**config.mk**
```make
export PLATFORM = ihp-sg13g2
export DESIGN_NAME = rf_wb_arbiter
export DESIGN_NICKNAME = d
export VERILOG_FILES = /design/src/rtl/rf_wb_arbiter.sv
export SDC_FILE = /design/constraint.sdc
export NUM_CORES = 1
export LEC_CHECK = 0
export BUFFER_PORTS_ARGS = -buffer_cell sg13g2_buf_2
export CAP_MARGIN = 40
export CORE_UTILIZATION = 49
export DETAILED_ROUTE_END_ITERATION = 10
export GPL_ROUTABILITY_DRIVEN = 0
export PLACE_DENSITY = 0.83
export SLEW_MARGIN = 30
export SYNTH_ARGS = -nofsm -noshare
export SYNTH_HDL_FRONTEND = slang
export SYNTH_SLANG_ARGS = --single-unit
```
**constraint.sdc**
```tcl
create_clock -name clk -period 1.7 [get_ports clk]
set_clock_uncertainty 0.05 [all_clocks]
set_input_delay 0.085 -clock clk [delete_from_list [all_inputs] [get_ports clk]]
set_output_delay 0.085 -clock clk [all_outputs]
set_load 0.1 [all_outputs]
```
**src/rtl/rf_wb_arbiter.sv**
```systemverilog
// rf_wb_arbiter: shares the register-file write port between pipeline writeback and a one-entry MDU skid buffer.
module rf_wb_arbiter #(
  parameter int STARVE_LIMIT = 4
) (
  input  logic        clk,
  input  logic        rst_n,
  input  logic        wb_valid,
  input  logic [4:0]  wb_rd,
  input  logic [63:0] wb_wd,
  output logic        wb_stall,
  input  logic        mdu_valid,
  input  logic [4:0]  mdu_rd,
  input  logic [63:0] mdu_data,
  output logic        mdu_ready,
  output logic        rf_we,
  output logic [4:0]  rf_wa,
  output logic [63:0] rf_wd,
  output logic        buf_valid,
  output logic [4:0]  buf_rd,
  output logic [31:0] stall_cycles
);
  localparam int AW = STARVE_LIMIT < 1 ? 1 : $clog2(STARVE_LIMIT + 1);
  localparam logic [AW-1:0] LIM = AW'(STARVE_LIMIT);
  typedef enum logic {EMPTY, FULL} state_t;
  state_t          state;
  logic [63:0]     buf_data;
  logic [AW-1:0]   age;
  logic            wb_req, grant_buf, accept;
  assign buf_valid = state == FULL;
  assign wb_req    = wb_valid & (wb_rd != 5'd0);
  // age saturates at LIM, so equality is the starvation test
  assign grant_buf = buf_valid & (!wb_req | age == LIM);
  assign wb_stall  = wb_req & grant_buf;
  assign mdu_ready = !buf_valid | grant_buf;
  assign accept    = mdu_valid & mdu_ready;
  assign rf_we     = grant_buf ? buf_rd != 5'd0 : wb_req;
  assign rf_wa     = grant_buf ? buf_rd : wb_rd;
  assign rf_wd     = grant_buf ? buf_data : wb_wd;
  always_ff @(posedge clk or negedge rst_n) begin
    if (!rst_n) begin
      state        <= EMPTY;
      buf_rd       <= 5'd0;
      buf_data     <= 64'd0;
      age          <= '0;
      stall_cycles <= 32'd0;
    end else begin
      if (accept) begin
        state    <= FULL;
        buf_rd   <= mdu_rd;
        buf_data <= mdu_data;
        age      <= '0;
      end else if (grant_buf) begin
        state <= EMPTY;
      end else if (buf_valid && age != LIM) begin
        age <= age + 1'b1;
      end
      if (wb_stall && stall_cycles != 32'hFFFF_FFFF)
        stall_cycles <= stall_cycles + 32'd1;
    end
  end
endmodule
```
==> impl_results.md, run 1 <==
- Status: finished, violations left
- Failing checks: fanout limit
- Vias in the first global route: 5,011
- H-tree depth: 4
- R2R depth: 6
- Hold Path Depth: 6
- Non-Filler Instances: 791
- Clock power frac: 25.6%
- Clock-pin slew on the worst setup and hold paths: 0.03 ns
- Design Power: 0.008630 W
- Logic pwr share: 30.1%
- Worst rel slew slack: 89.45%
- Worst min path class: input pin to flip-flop
- Total gr overflow: 0
- Worst vdd ir: 5.660 mV
- Critical path class: flip-flop to primary output
- Final ANT Viol Nets: 0
- Max frequency: 625.1 MHz
- Initial antenna violation count: 0
- Core area: 0.01888 mm2
- Finished Core Util: 83.65%
- Final wirelength: 28.07 mm
- CP required: 1.56 ns
- Initial Util: 50.43%
- Mean Syn Cell Area: 23.28 um2
- Vias per cell: 6.096
- CTS tree: built
- Post-synth cell types: 32
- Metal3 wire length: 11.37 mm
- Placed Cells: 688
- Flop pwr share: 44.3%
- CTS max path bufs: 2
- Crit path max-delay family: buffers and inverters
- Crit-path max cell delay: 0.22 ns
- PD cells: 546.5 mW/mm2
- Post-DP HPWL: 19.59 mm
- Post-synthesis sequential area ratio: 54.03%
- FP Rows: 36
- Crit path to: rf_wd[13]
- Tapcells: 0
- Max Cap Viol: 0
- Setup violations, final: 0
- Reg2reg setup slack: 0.16 ns
- WL Metal4: 1.071 mm
- Mapped cell area: 0.009520 mm2
- Final min period: 1.600 ns
- Post-synthesis cell count: 409
- Worst r2r src: stall_cycles[15]
- NetSw: 0.002304 W
- Max-slew violation count: 0
- P_int: 0.006326 W
- Slowest-stage cell, CP: mux2_1
- Total global-route track usage: 12.38%
- CP max FO: 7
- Critical Path AT: 1.46 ns
- Port-buffer cells: 251
- R2R Path End: stall_cycles[27]
- Chip Width: 174.4 um
- RSZ-0062 raised after global routing: false
- Chip height: 174.4 um
- CTS Buf Count: 17
- Ant diodes: 0
- Drt first pass iters: 4
- Wire per inst: 35.49 um
- Post-layout nets: 920
- CTS root buf: buf_8
- Setup crit start: age[0]
- Yosys synthesis warning count: 1
- Leakage power: 404.4 nW
- Worst skew pair latency: 0.29 ns
- Crit path depth: 9
- Buf/Inv on CP: 4
- Sequence of cells on the critical path: nor2_2 > nand2_1 > nand2_1 > nand2_1 > buf_4 > buf_4 > buf_4 > mux2_1 > buf_16
- Post-Syn Nets: 551
- Sink Count: 105
- Postcts setup bufs: 0
- Setup total negative slack: 0 ns
- First-pass GRT wire length: 41.37 mm
- Max-fanout violation count: 1
- Metal2 wire length: 15.63 mm
- Switching Fraction: 26.70%
- CP endpoint kind: primary output
- # IOs: 252
- Starting DRT DRC Count: 317
- Worst hold slack: 0.1584 ns
- FF+latch count, synth: 105
- Critical Path Source Type: flip-flop
- Period utilisation layout: 94.10%
- DRC viols: 0
- Largest net degree at the start of global routing: 17
- Die area: 0.03041 mm2
- Area Growth Syn to Fin: 65.87%
- Fin. Hold Viols: 0
- Tightest Pin Transition: 0.2644 ns
- Fraction of layout cells with a size suffix above 1: 39.70%
- Vias post-DR: 4,822
worst register-to-register path, delay by kind of cell (launching register included):
kind / cells / stage delay (ns)
and+or+nand+nor: 4 / 0.79
muxes: 1 / 0.19
buffers and inverters: 1 / 0.19
DFF: 1 / 0.20
cell type report:
type	count	area [um2]
fillers	547	3086
repair buffers	373	5695
multi-input cells	271	4037
flip-flops and latches	105	5157
clock inverters	7	38.10
inverters	10	56.25
clock buffers	25	807.4
registers in the layout (all words and copies together), names as in the netlist:
name          count
age               3
buf_valid         1
stall_cycles     32
buf_data         64
buf_rd            5
metal layers:
metal   vias to the layer above  share of wire [%]  global-route usage [%]
Metal5                        -                  0                       0
Metal4                        0                3.8                  0.5800
Metal3                      166                 41                   17.39
Metal2                     2358                 56                   33.55
Metal1                     2298                  -                       -
cells in the mapped netlist, drive strengths merged:
library cell  instances  area [um2]
and4                  4       59.88
nor2                 12       97.98
nand2b                3       27.22
or2                   2       18.14
xnor2                18       261.3
dfrbpq              105        5144
o21ai                 3       27.22
xor2                  2       29.03
a21oi                10       96.16
nor3                  7       114.3
and3                  7       88.91
mux2                144        2615
nand2                15       112.5
and2                 10       90.72
or4                   1       14.52
buf                  23       301.2
a21o                  3       38.10
a22oi                 1       10.85
inv                  10       56.25
nand3                12       108.9
nand4                14       152.4
nor4                  2       43.55
nand3b                1       12.70
per-stage QoR:
step	setup slack, ns	instance area (um2)
2_1_floorplan	0.004456	9529
3_3_place_gp	0.2024	13710
3_5_place_dp	0.1555	13710
4_1_cts	0.001561	15740
5_1_grt	0.001270	15790
6_report	0.1004	15790
how the worst min path moves through the flow:
stage | from | to | slack, ns
global route | wb_valid | stall_cycles[19] | 0.17
detailed placement | mdu_data[40] | buf_data[40] | 0.23
floorplan | rst_n | age[0] | 0.13
global placement | mdu_data[20] | buf_data[20] | 0.23
CTS | wb_valid | stall_cycles[19] | 0.14
finish | wb_valid | stall_cycles[19] | 0.16
cells by family after synthesis:
group           synth area share, %
compound gates                1.810
xor+xnor                      3.049
buf+inv                       3.755
flops                         54.03
mux                           27.46
simple gates                  9.891
placed cells by master (no fill, tap or decap), types with 10 or more instances in the layout:
cell type and n:
and2_1 10, buf_1 46, buf_16 64, buf_2 200, buf_4 12, dfrbpq_1 98
dlygate4sd3_1 71, inv_1 16, mux2_1 135, nand2_1 14, nand3_1 12, nand4_1 14
xnor2_1 18
what timing repair did:
action / in CTS / in global routing
endpoints found under the setup margin: 28 / 57
hold buffers: 71 / 0
gates resized for setup: 8 / 17
hold endpoints to repair: 73 / 0
power groups by stage:
stage | clock, W | combinational (W) | sequential [W]
after CTS | 0.00223 | 0.00255 | 0.00380
after detailed placement | 0 | 0.00243 | 0.00382
after global placement | 0 | 0.00239 | 0.00382
after global routing | 0.00233 | 0.00267 | 0.00385
after floorplan | 0 | 0.00126 | 0.00392
final | 0.00221 | 0.00260 | 0.00382
(Power assumes the default switching activity.)
==> inputs of run 2 (changes only) <==
--- a/config.mk
+++ b/config.mk
@@ -7,10 +7,10 @@
 export LEC_CHECK = 0
 export BUFFER_PORTS_ARGS = -buffer_cell sg13g2_buf_2
 export CAP_MARGIN = 40
-export CORE_UTILIZATION = 49
+export CORE_UTILIZATION = 40
 export DETAILED_ROUTE_END_ITERATION = 10
 export GPL_ROUTABILITY_DRIVEN = 0
-export PLACE_DENSITY = 0.83
+export PLACE_DENSITY = 0.7
 export SLEW_MARGIN = 30
 export SYNTH_ARGS = -nofsm -noshare
 export SYNTH_HDL_FRONTEND = slang
==> run 2 against run 1 <==
- the flow still finishes with violations (fanout limit)
- global-route usage fell by 3.1 points
- critical path depth rose by 1
- die area rose by 18%
- power fell by 0.83%
- critical endpoint is now rf_wd[39]
- highest routed layer unchanged
==> impl_results.md, run 2 (same netlist as run 1, synthesis figures left out) <==
- Core area: 0.02322 mm2
- Worst min path class: input pin to async pin
- Most frequent cells in the layout: buf_2, mux2_1, dfrbpq_1, dlygate4sd3_1, buf_16
- Chip Width: 189.3 um
- Leakage power: 656.8 nW
- Tightest Pin Transition: 0.2624 ns
- Max Cap Viol: 0
- Worst skew pair latency: 0.29 ns
- Tapcells: 0
- Worst rel slew slack: 89.53%
- Port-buffer cells: 251
- Drt first pass iters: 4
- Total global-route track usage: 9.237%
- Non-Filler Instances: 798
- Max frequency: 632.0 MHz
- Max-fanout violation count: 1
- FP Rows: 40
- Largest net degree at the start of global routing: 17
- Period utilisation layout: 93.08%
- Final min period: 1.582 ns
- Max-slew violation count: 0
- Largest register FFs: 64
- Reg2reg setup slack: 0.15 ns
- Critical Path Source Type: flip-flop
- Starting DRT DRC Count: 246
- CTS tree: built
- Top reg by flops: buf_data
- Ant diodes: 0
- Setup violations, final: 0
- CTS root buf: buf_8
- CTS Buf Count: 17
- Failing checks: fanout limit
- Most common cell after layout, fill and taps aside: buf_2
- Post-DP HPWL: 19.22 mm
- Post-layout nets: 927
- Fin. Hold Viols: 0
- Storage element area: 0.005157 mm2
- PD cells: 540.0 mW/mm2
- Number of fill cells: 968
- CP required: 1.56 ns
- CTS max path bufs: 2
- Die area: 0.03583 mm2
- Placed Cells: 689
- Design Power: 0.008559 W
- H-tree depth: 4
- CP max FO: 8
- Vias per cell: 5.595
- Metal3 wire length: 10.57 mm
- Final wirelength: 25.18 mm
- Largest registers: buf_data x64, stall_cycles x32, buf_rd x5
- Critical path class: flip-flop to primary output
- Fraction of layout cells with a size suffix above 1: 39.10%
- Wire per inst: 31.56 um
- Area of the multi-input gates: 0.004035 mm2
- Critical Path AT: 1.45 ns
- DRC viols: 0
- Worst vdd ir: 6.091 mV
- Status: finished, violations left
- First-pass GRT wire length: 37.43 mm
- Vias in the first global route: 4,867
- Initial Util: 40.99%
- Area Growth Syn to Fin: 66.48%
- CP endpoint kind: primary output
- Clock-pin slew on the worst setup and hold paths: 0.03 ns
- WL Metal4: 341 um
- # IOs: 252
- Final ANT Viol Nets: 0
- Chip height: 189.3 um
- Metal2 wire length: 14.27 mm
- Sink Count: 105
- Vias post-DR: 4,465
- Initial antenna violation count: 0
- Total gr overflow: 0
## run 2: critical path: stages (launching register included)
cell      delay [ns]
dfrbpq_2        0.20
nor2_2          0.09
nand2_2         0.08
nand2_2         0.05
nand2_2         0.09
buf_8           0.11
buf_4           0.09
buf_8           0.09
buf_4           0.07
mux2_1          0.17
buf_16          0.11
## run 2: path summary, 6_finish.rpt
path | start | to | cells after the start
min in group clk | wb_valid | age[0] | 5
worst max register to register | stall_cycles[15] | stall_cycles[27] | 6
worst max-delay path | age[1] | rf_wd[39] | 10
max in group asynchronous | rst_n | buf_data[59] | 3
worst min register to register | stall_cycles[22] | stall_cycles[22] | 1
worst min-delay path | rst_n | stall_cycles[21] | 2
## run 2: stage by stage
step	instance area (um2)	utilization (%)	TNS (ns)	worst slack (ns)	hold slack, ns
floorplan	9529	-	0	0.004456	0.1320
detailed placement	13700	58.98	-0.06736	-0.02317	0.2278
global route	15850	68.24	-0.03360	-0.008974	0.09732
global placement	13690	58.95	0	0.1955	0.2284
CTS	15720	67.70	0	0.01483	0.08817
finish	15850	68.24	0	0.1176	0.09114
## run 2: per-layer routing
metal	part of all wire [%]	vias to the layer above	track usage, %
Metal5	0	-	0
Metal4	1.4	0	0
Metal3	42	54	13.84
Metal2	57	2088	24.28
Metal1	-	2323	-
## run 2: where the power goes
part / internal (W) / total [W] / switching, W
logic: 0.00119 / 0.00256 / 0.00137
clock network: 0.00147 / 0.00220 / 0.000729
registers: 0.00367 / 0.00380 / 0.000133
total: 0.00633 / 0.00856 / 0.00223
## run 2: timing repair
item	in CTS	in global routing
hold endpoints to repair	71	0
setup buffers	0	7
gates resized for setup	8	16
pin swaps	0	1
endpoints found under the setup margin	50	55
hold buffers	70	0
## run 2: final cells by class
type	count	area share, %
timing repair buffer	380	36.31
multi-input combinational	271	25.46
inverter	10	0.3549
clock buffer	25	5.094
clock inverter	7	0.2404
sequential	105	32.54
==> inputs of run 3 (changes only) <==
--- a/config.mk
+++ b/config.mk
@@ -10,8 +10,9 @@
 export CORE_UTILIZATION = 40
 export DETAILED_ROUTE_END_ITERATION = 10
 export GPL_ROUTABILITY_DRIVEN = 0
+export MAX_ROUTING_LAYER = Metal4
 export PLACE_DENSITY = 0.7
-export SLEW_MARGIN = 30
+export SLEW_MARGIN = 0
 export SYNTH_ARGS = -nofsm -noshare
 export SYNTH_HDL_FRONTEND = slang
 export SYNTH_SLANG_ARGS = --single-unit
==> constraint.sdc (replaced) <==
create_clock -name clk -period 1.79 [get_ports clk]
set_clock_uncertainty 0.05 [all_clocks]
set_input_delay 0.0895 -clock clk [delete_from_list [all_inputs] [get_ports clk]]
set_output_delay 0.0895 -clock clk [all_outputs]
set_load 0.1 [all_outputs]
==> run 3 against run 2 <==
- the flow still finishes with violations (fanout limit)
- critical endpoint is now rf_wd[30]
- hold slack got worse by 0.080 ns
- combinational power fell by 9.0%
- highest routed layer unchanged
- setup slack got worse by 0.014 ns
- critical path type unchanged
- sequential power down 5%
- first-iteration DRC count fell by 3.3%
==> impl_results.md, run 3 (same netlist as run 1, synthesis figures left out) <==
- Status: finished, violations left
- Failing checks: fanout limit
- Starting DRT DRC Count: 238
- DRC viols: 0
- Critical Path Source Type: flip-flop
- Final min period: 1.686 ns
- Final ANT Viol Nets: 0
- Max Cap Viol: 0
- Most common cell after layout, fill and taps aside: buf_2
- Initial antenna violation count: 0
- Max-fanout violation count: 1
- # IOs: 252
- Drt first pass iters: 4
- PD cells: 516.6 mW/mm2
- Post-layout nets: 915
- CTS tree: built
- Chip height: 189.3 um
- Buf/Inv on CP: 3
- CP required: 1.65 ns
- Vias post-DR: 4,366
- Area Growth Syn to Fin: 61.65%
- Worst rel slew slack: 89.77%
- Critical path class: flip-flop to primary output
- Initial Util: 40.99%
- Max-slew violation count: 0
- First-pass GRT wire length: 36.23 mm
- FP Rows: 40
- Worst hold slack: 0.01077 ns
- Worst vdd ir: 10.48 mV
- Period utilisation layout: 94.19%
- Chip Width: 189.3 um
- Worst min path class: input pin to async pin
- CP endpoint kind: primary output
- Vias per cell: 5.612
- Setup violations, final: 0
- Fin. Hold Viols: 0
- CTS Buf Count: 17
- Largest register FFs: 64
- Final wirelength: 24.50 mm
- Largest registers: buf_data x64, stall_cycles x32, buf_rd x5
- CTS max path bufs: 2
- Max frequency: 593.1 MHz
- Crit path max-delay family: buffers and inverters
- Post-DP HPWL: 19.34 mm
- Total global-route track usage: 12.40%
- Vias in the first global route: 4,760
- Sequence of cells on the critical path: nor2_2 > nand2_1 > nand2_1 > nand2_1 > buf_4 > buf_1 > mux2_1 > buf_2
- Worst skew pair latency: 0.29 ns
- Most frequent cells in the layout: buf_2, mux2_1, dfrbpq_1, dlygate4sd3_1, buf_16
- Number of fill cells: 1,058
- Top reg by flops: buf_data
- Placed inst area: 0.01342 mm2
- Wire per inst: 31.49 um
- Die area: 0.03583 mm2
- Total gr overflow: 0
- Cell area after layout: 0.01539 mm2
- CP max FO: 8
- Critical Path AT: 1.55 ns
- Slowest-stage cell, CP: dfrbpq_1
- Reg2reg setup slack: 0.20 ns
- Sink Count: 105
- CTS root buf: buf_8
- Clock-pin slew on the worst setup and hold paths: 0.03 ns
- Tapcells: 0
- Ant diodes: 0
- Fraction of layout cells with a size suffix above 1: 38.17%
- Cell mode on critical path: nand2_1
- Leakage power: 662.4 nW
- Postcts setup bufs: 0
- Largest net degree at the start of global routing: 17
- Port-buffer cells: 251
- Core area: 0.02322 mm2
- Crit-path max cell delay: 0.24 ns
- Tightest Pin Transition: 0.2566 ns
- H-tree depth: 4
- Design Power: 0.007950 W
## run 3: area by class of cell
class	count	area (um2)	share of cell area [%]
repair buffers	368	5380	34.96
flip-flops and latches	105	5144	33.42
multi-input cells	271	4023	26.14
clock buffers	17	749.3	4.869
clock inverters	7	38.10	0.2476
inverters	10	56.25	0.3655
## run 3: per-stage QoR
stage          TNS [ns]  util (%)  instances  setup WS [ns]
6_report              0     66.27        778         0.1040
5_1_grt         -0.1497     66.27        778       -0.01883
4_1_cts               0     66.10        778       0.007603
3_5_place_dp          0     57.79        684         0.1505
3_3_place_gp          0     57.79        684         0.2383
2_1_floorplan         0         -        409        0.02156
## run 3: what timing repair did
action / CTS / global route
hold endpoints to repair: 72 / 0
gates resized for setup: 0 / 10
hold buffers: 70 / 0
endpoints found under the setup margin: 0 / 36
## run 3: where the power goes
part	switching [W]	internal, W
logic	0.00128	0.00105
registers	0.000128	0.00348
clock network	0.000662	0.00135
## run 3: path summary, 6_finish.rpt
path / from / end / cells after the start
max: age[0] / rf_wd[30] / 8
min reg2reg: stall_cycles[25] / stall_cycles[25] / 1
max in group asynchronous: rst_n / stall_cycles[21] / 3
max reg2reg: age[0] / buf_data[29] / 8
min in group clk: wb_valid / stall_cycles[18] / 6
min: rst_n / buf_data[46] / 1
## run 3: per-layer routing
layer,global-route usage (%),wire length [um],vias up
Metal1,-,-,2276
Metal2,23.85,14190,2034
Metal3,13.04,9938,56
Metal4,0.1121,372,0
Metal5,-,0,-
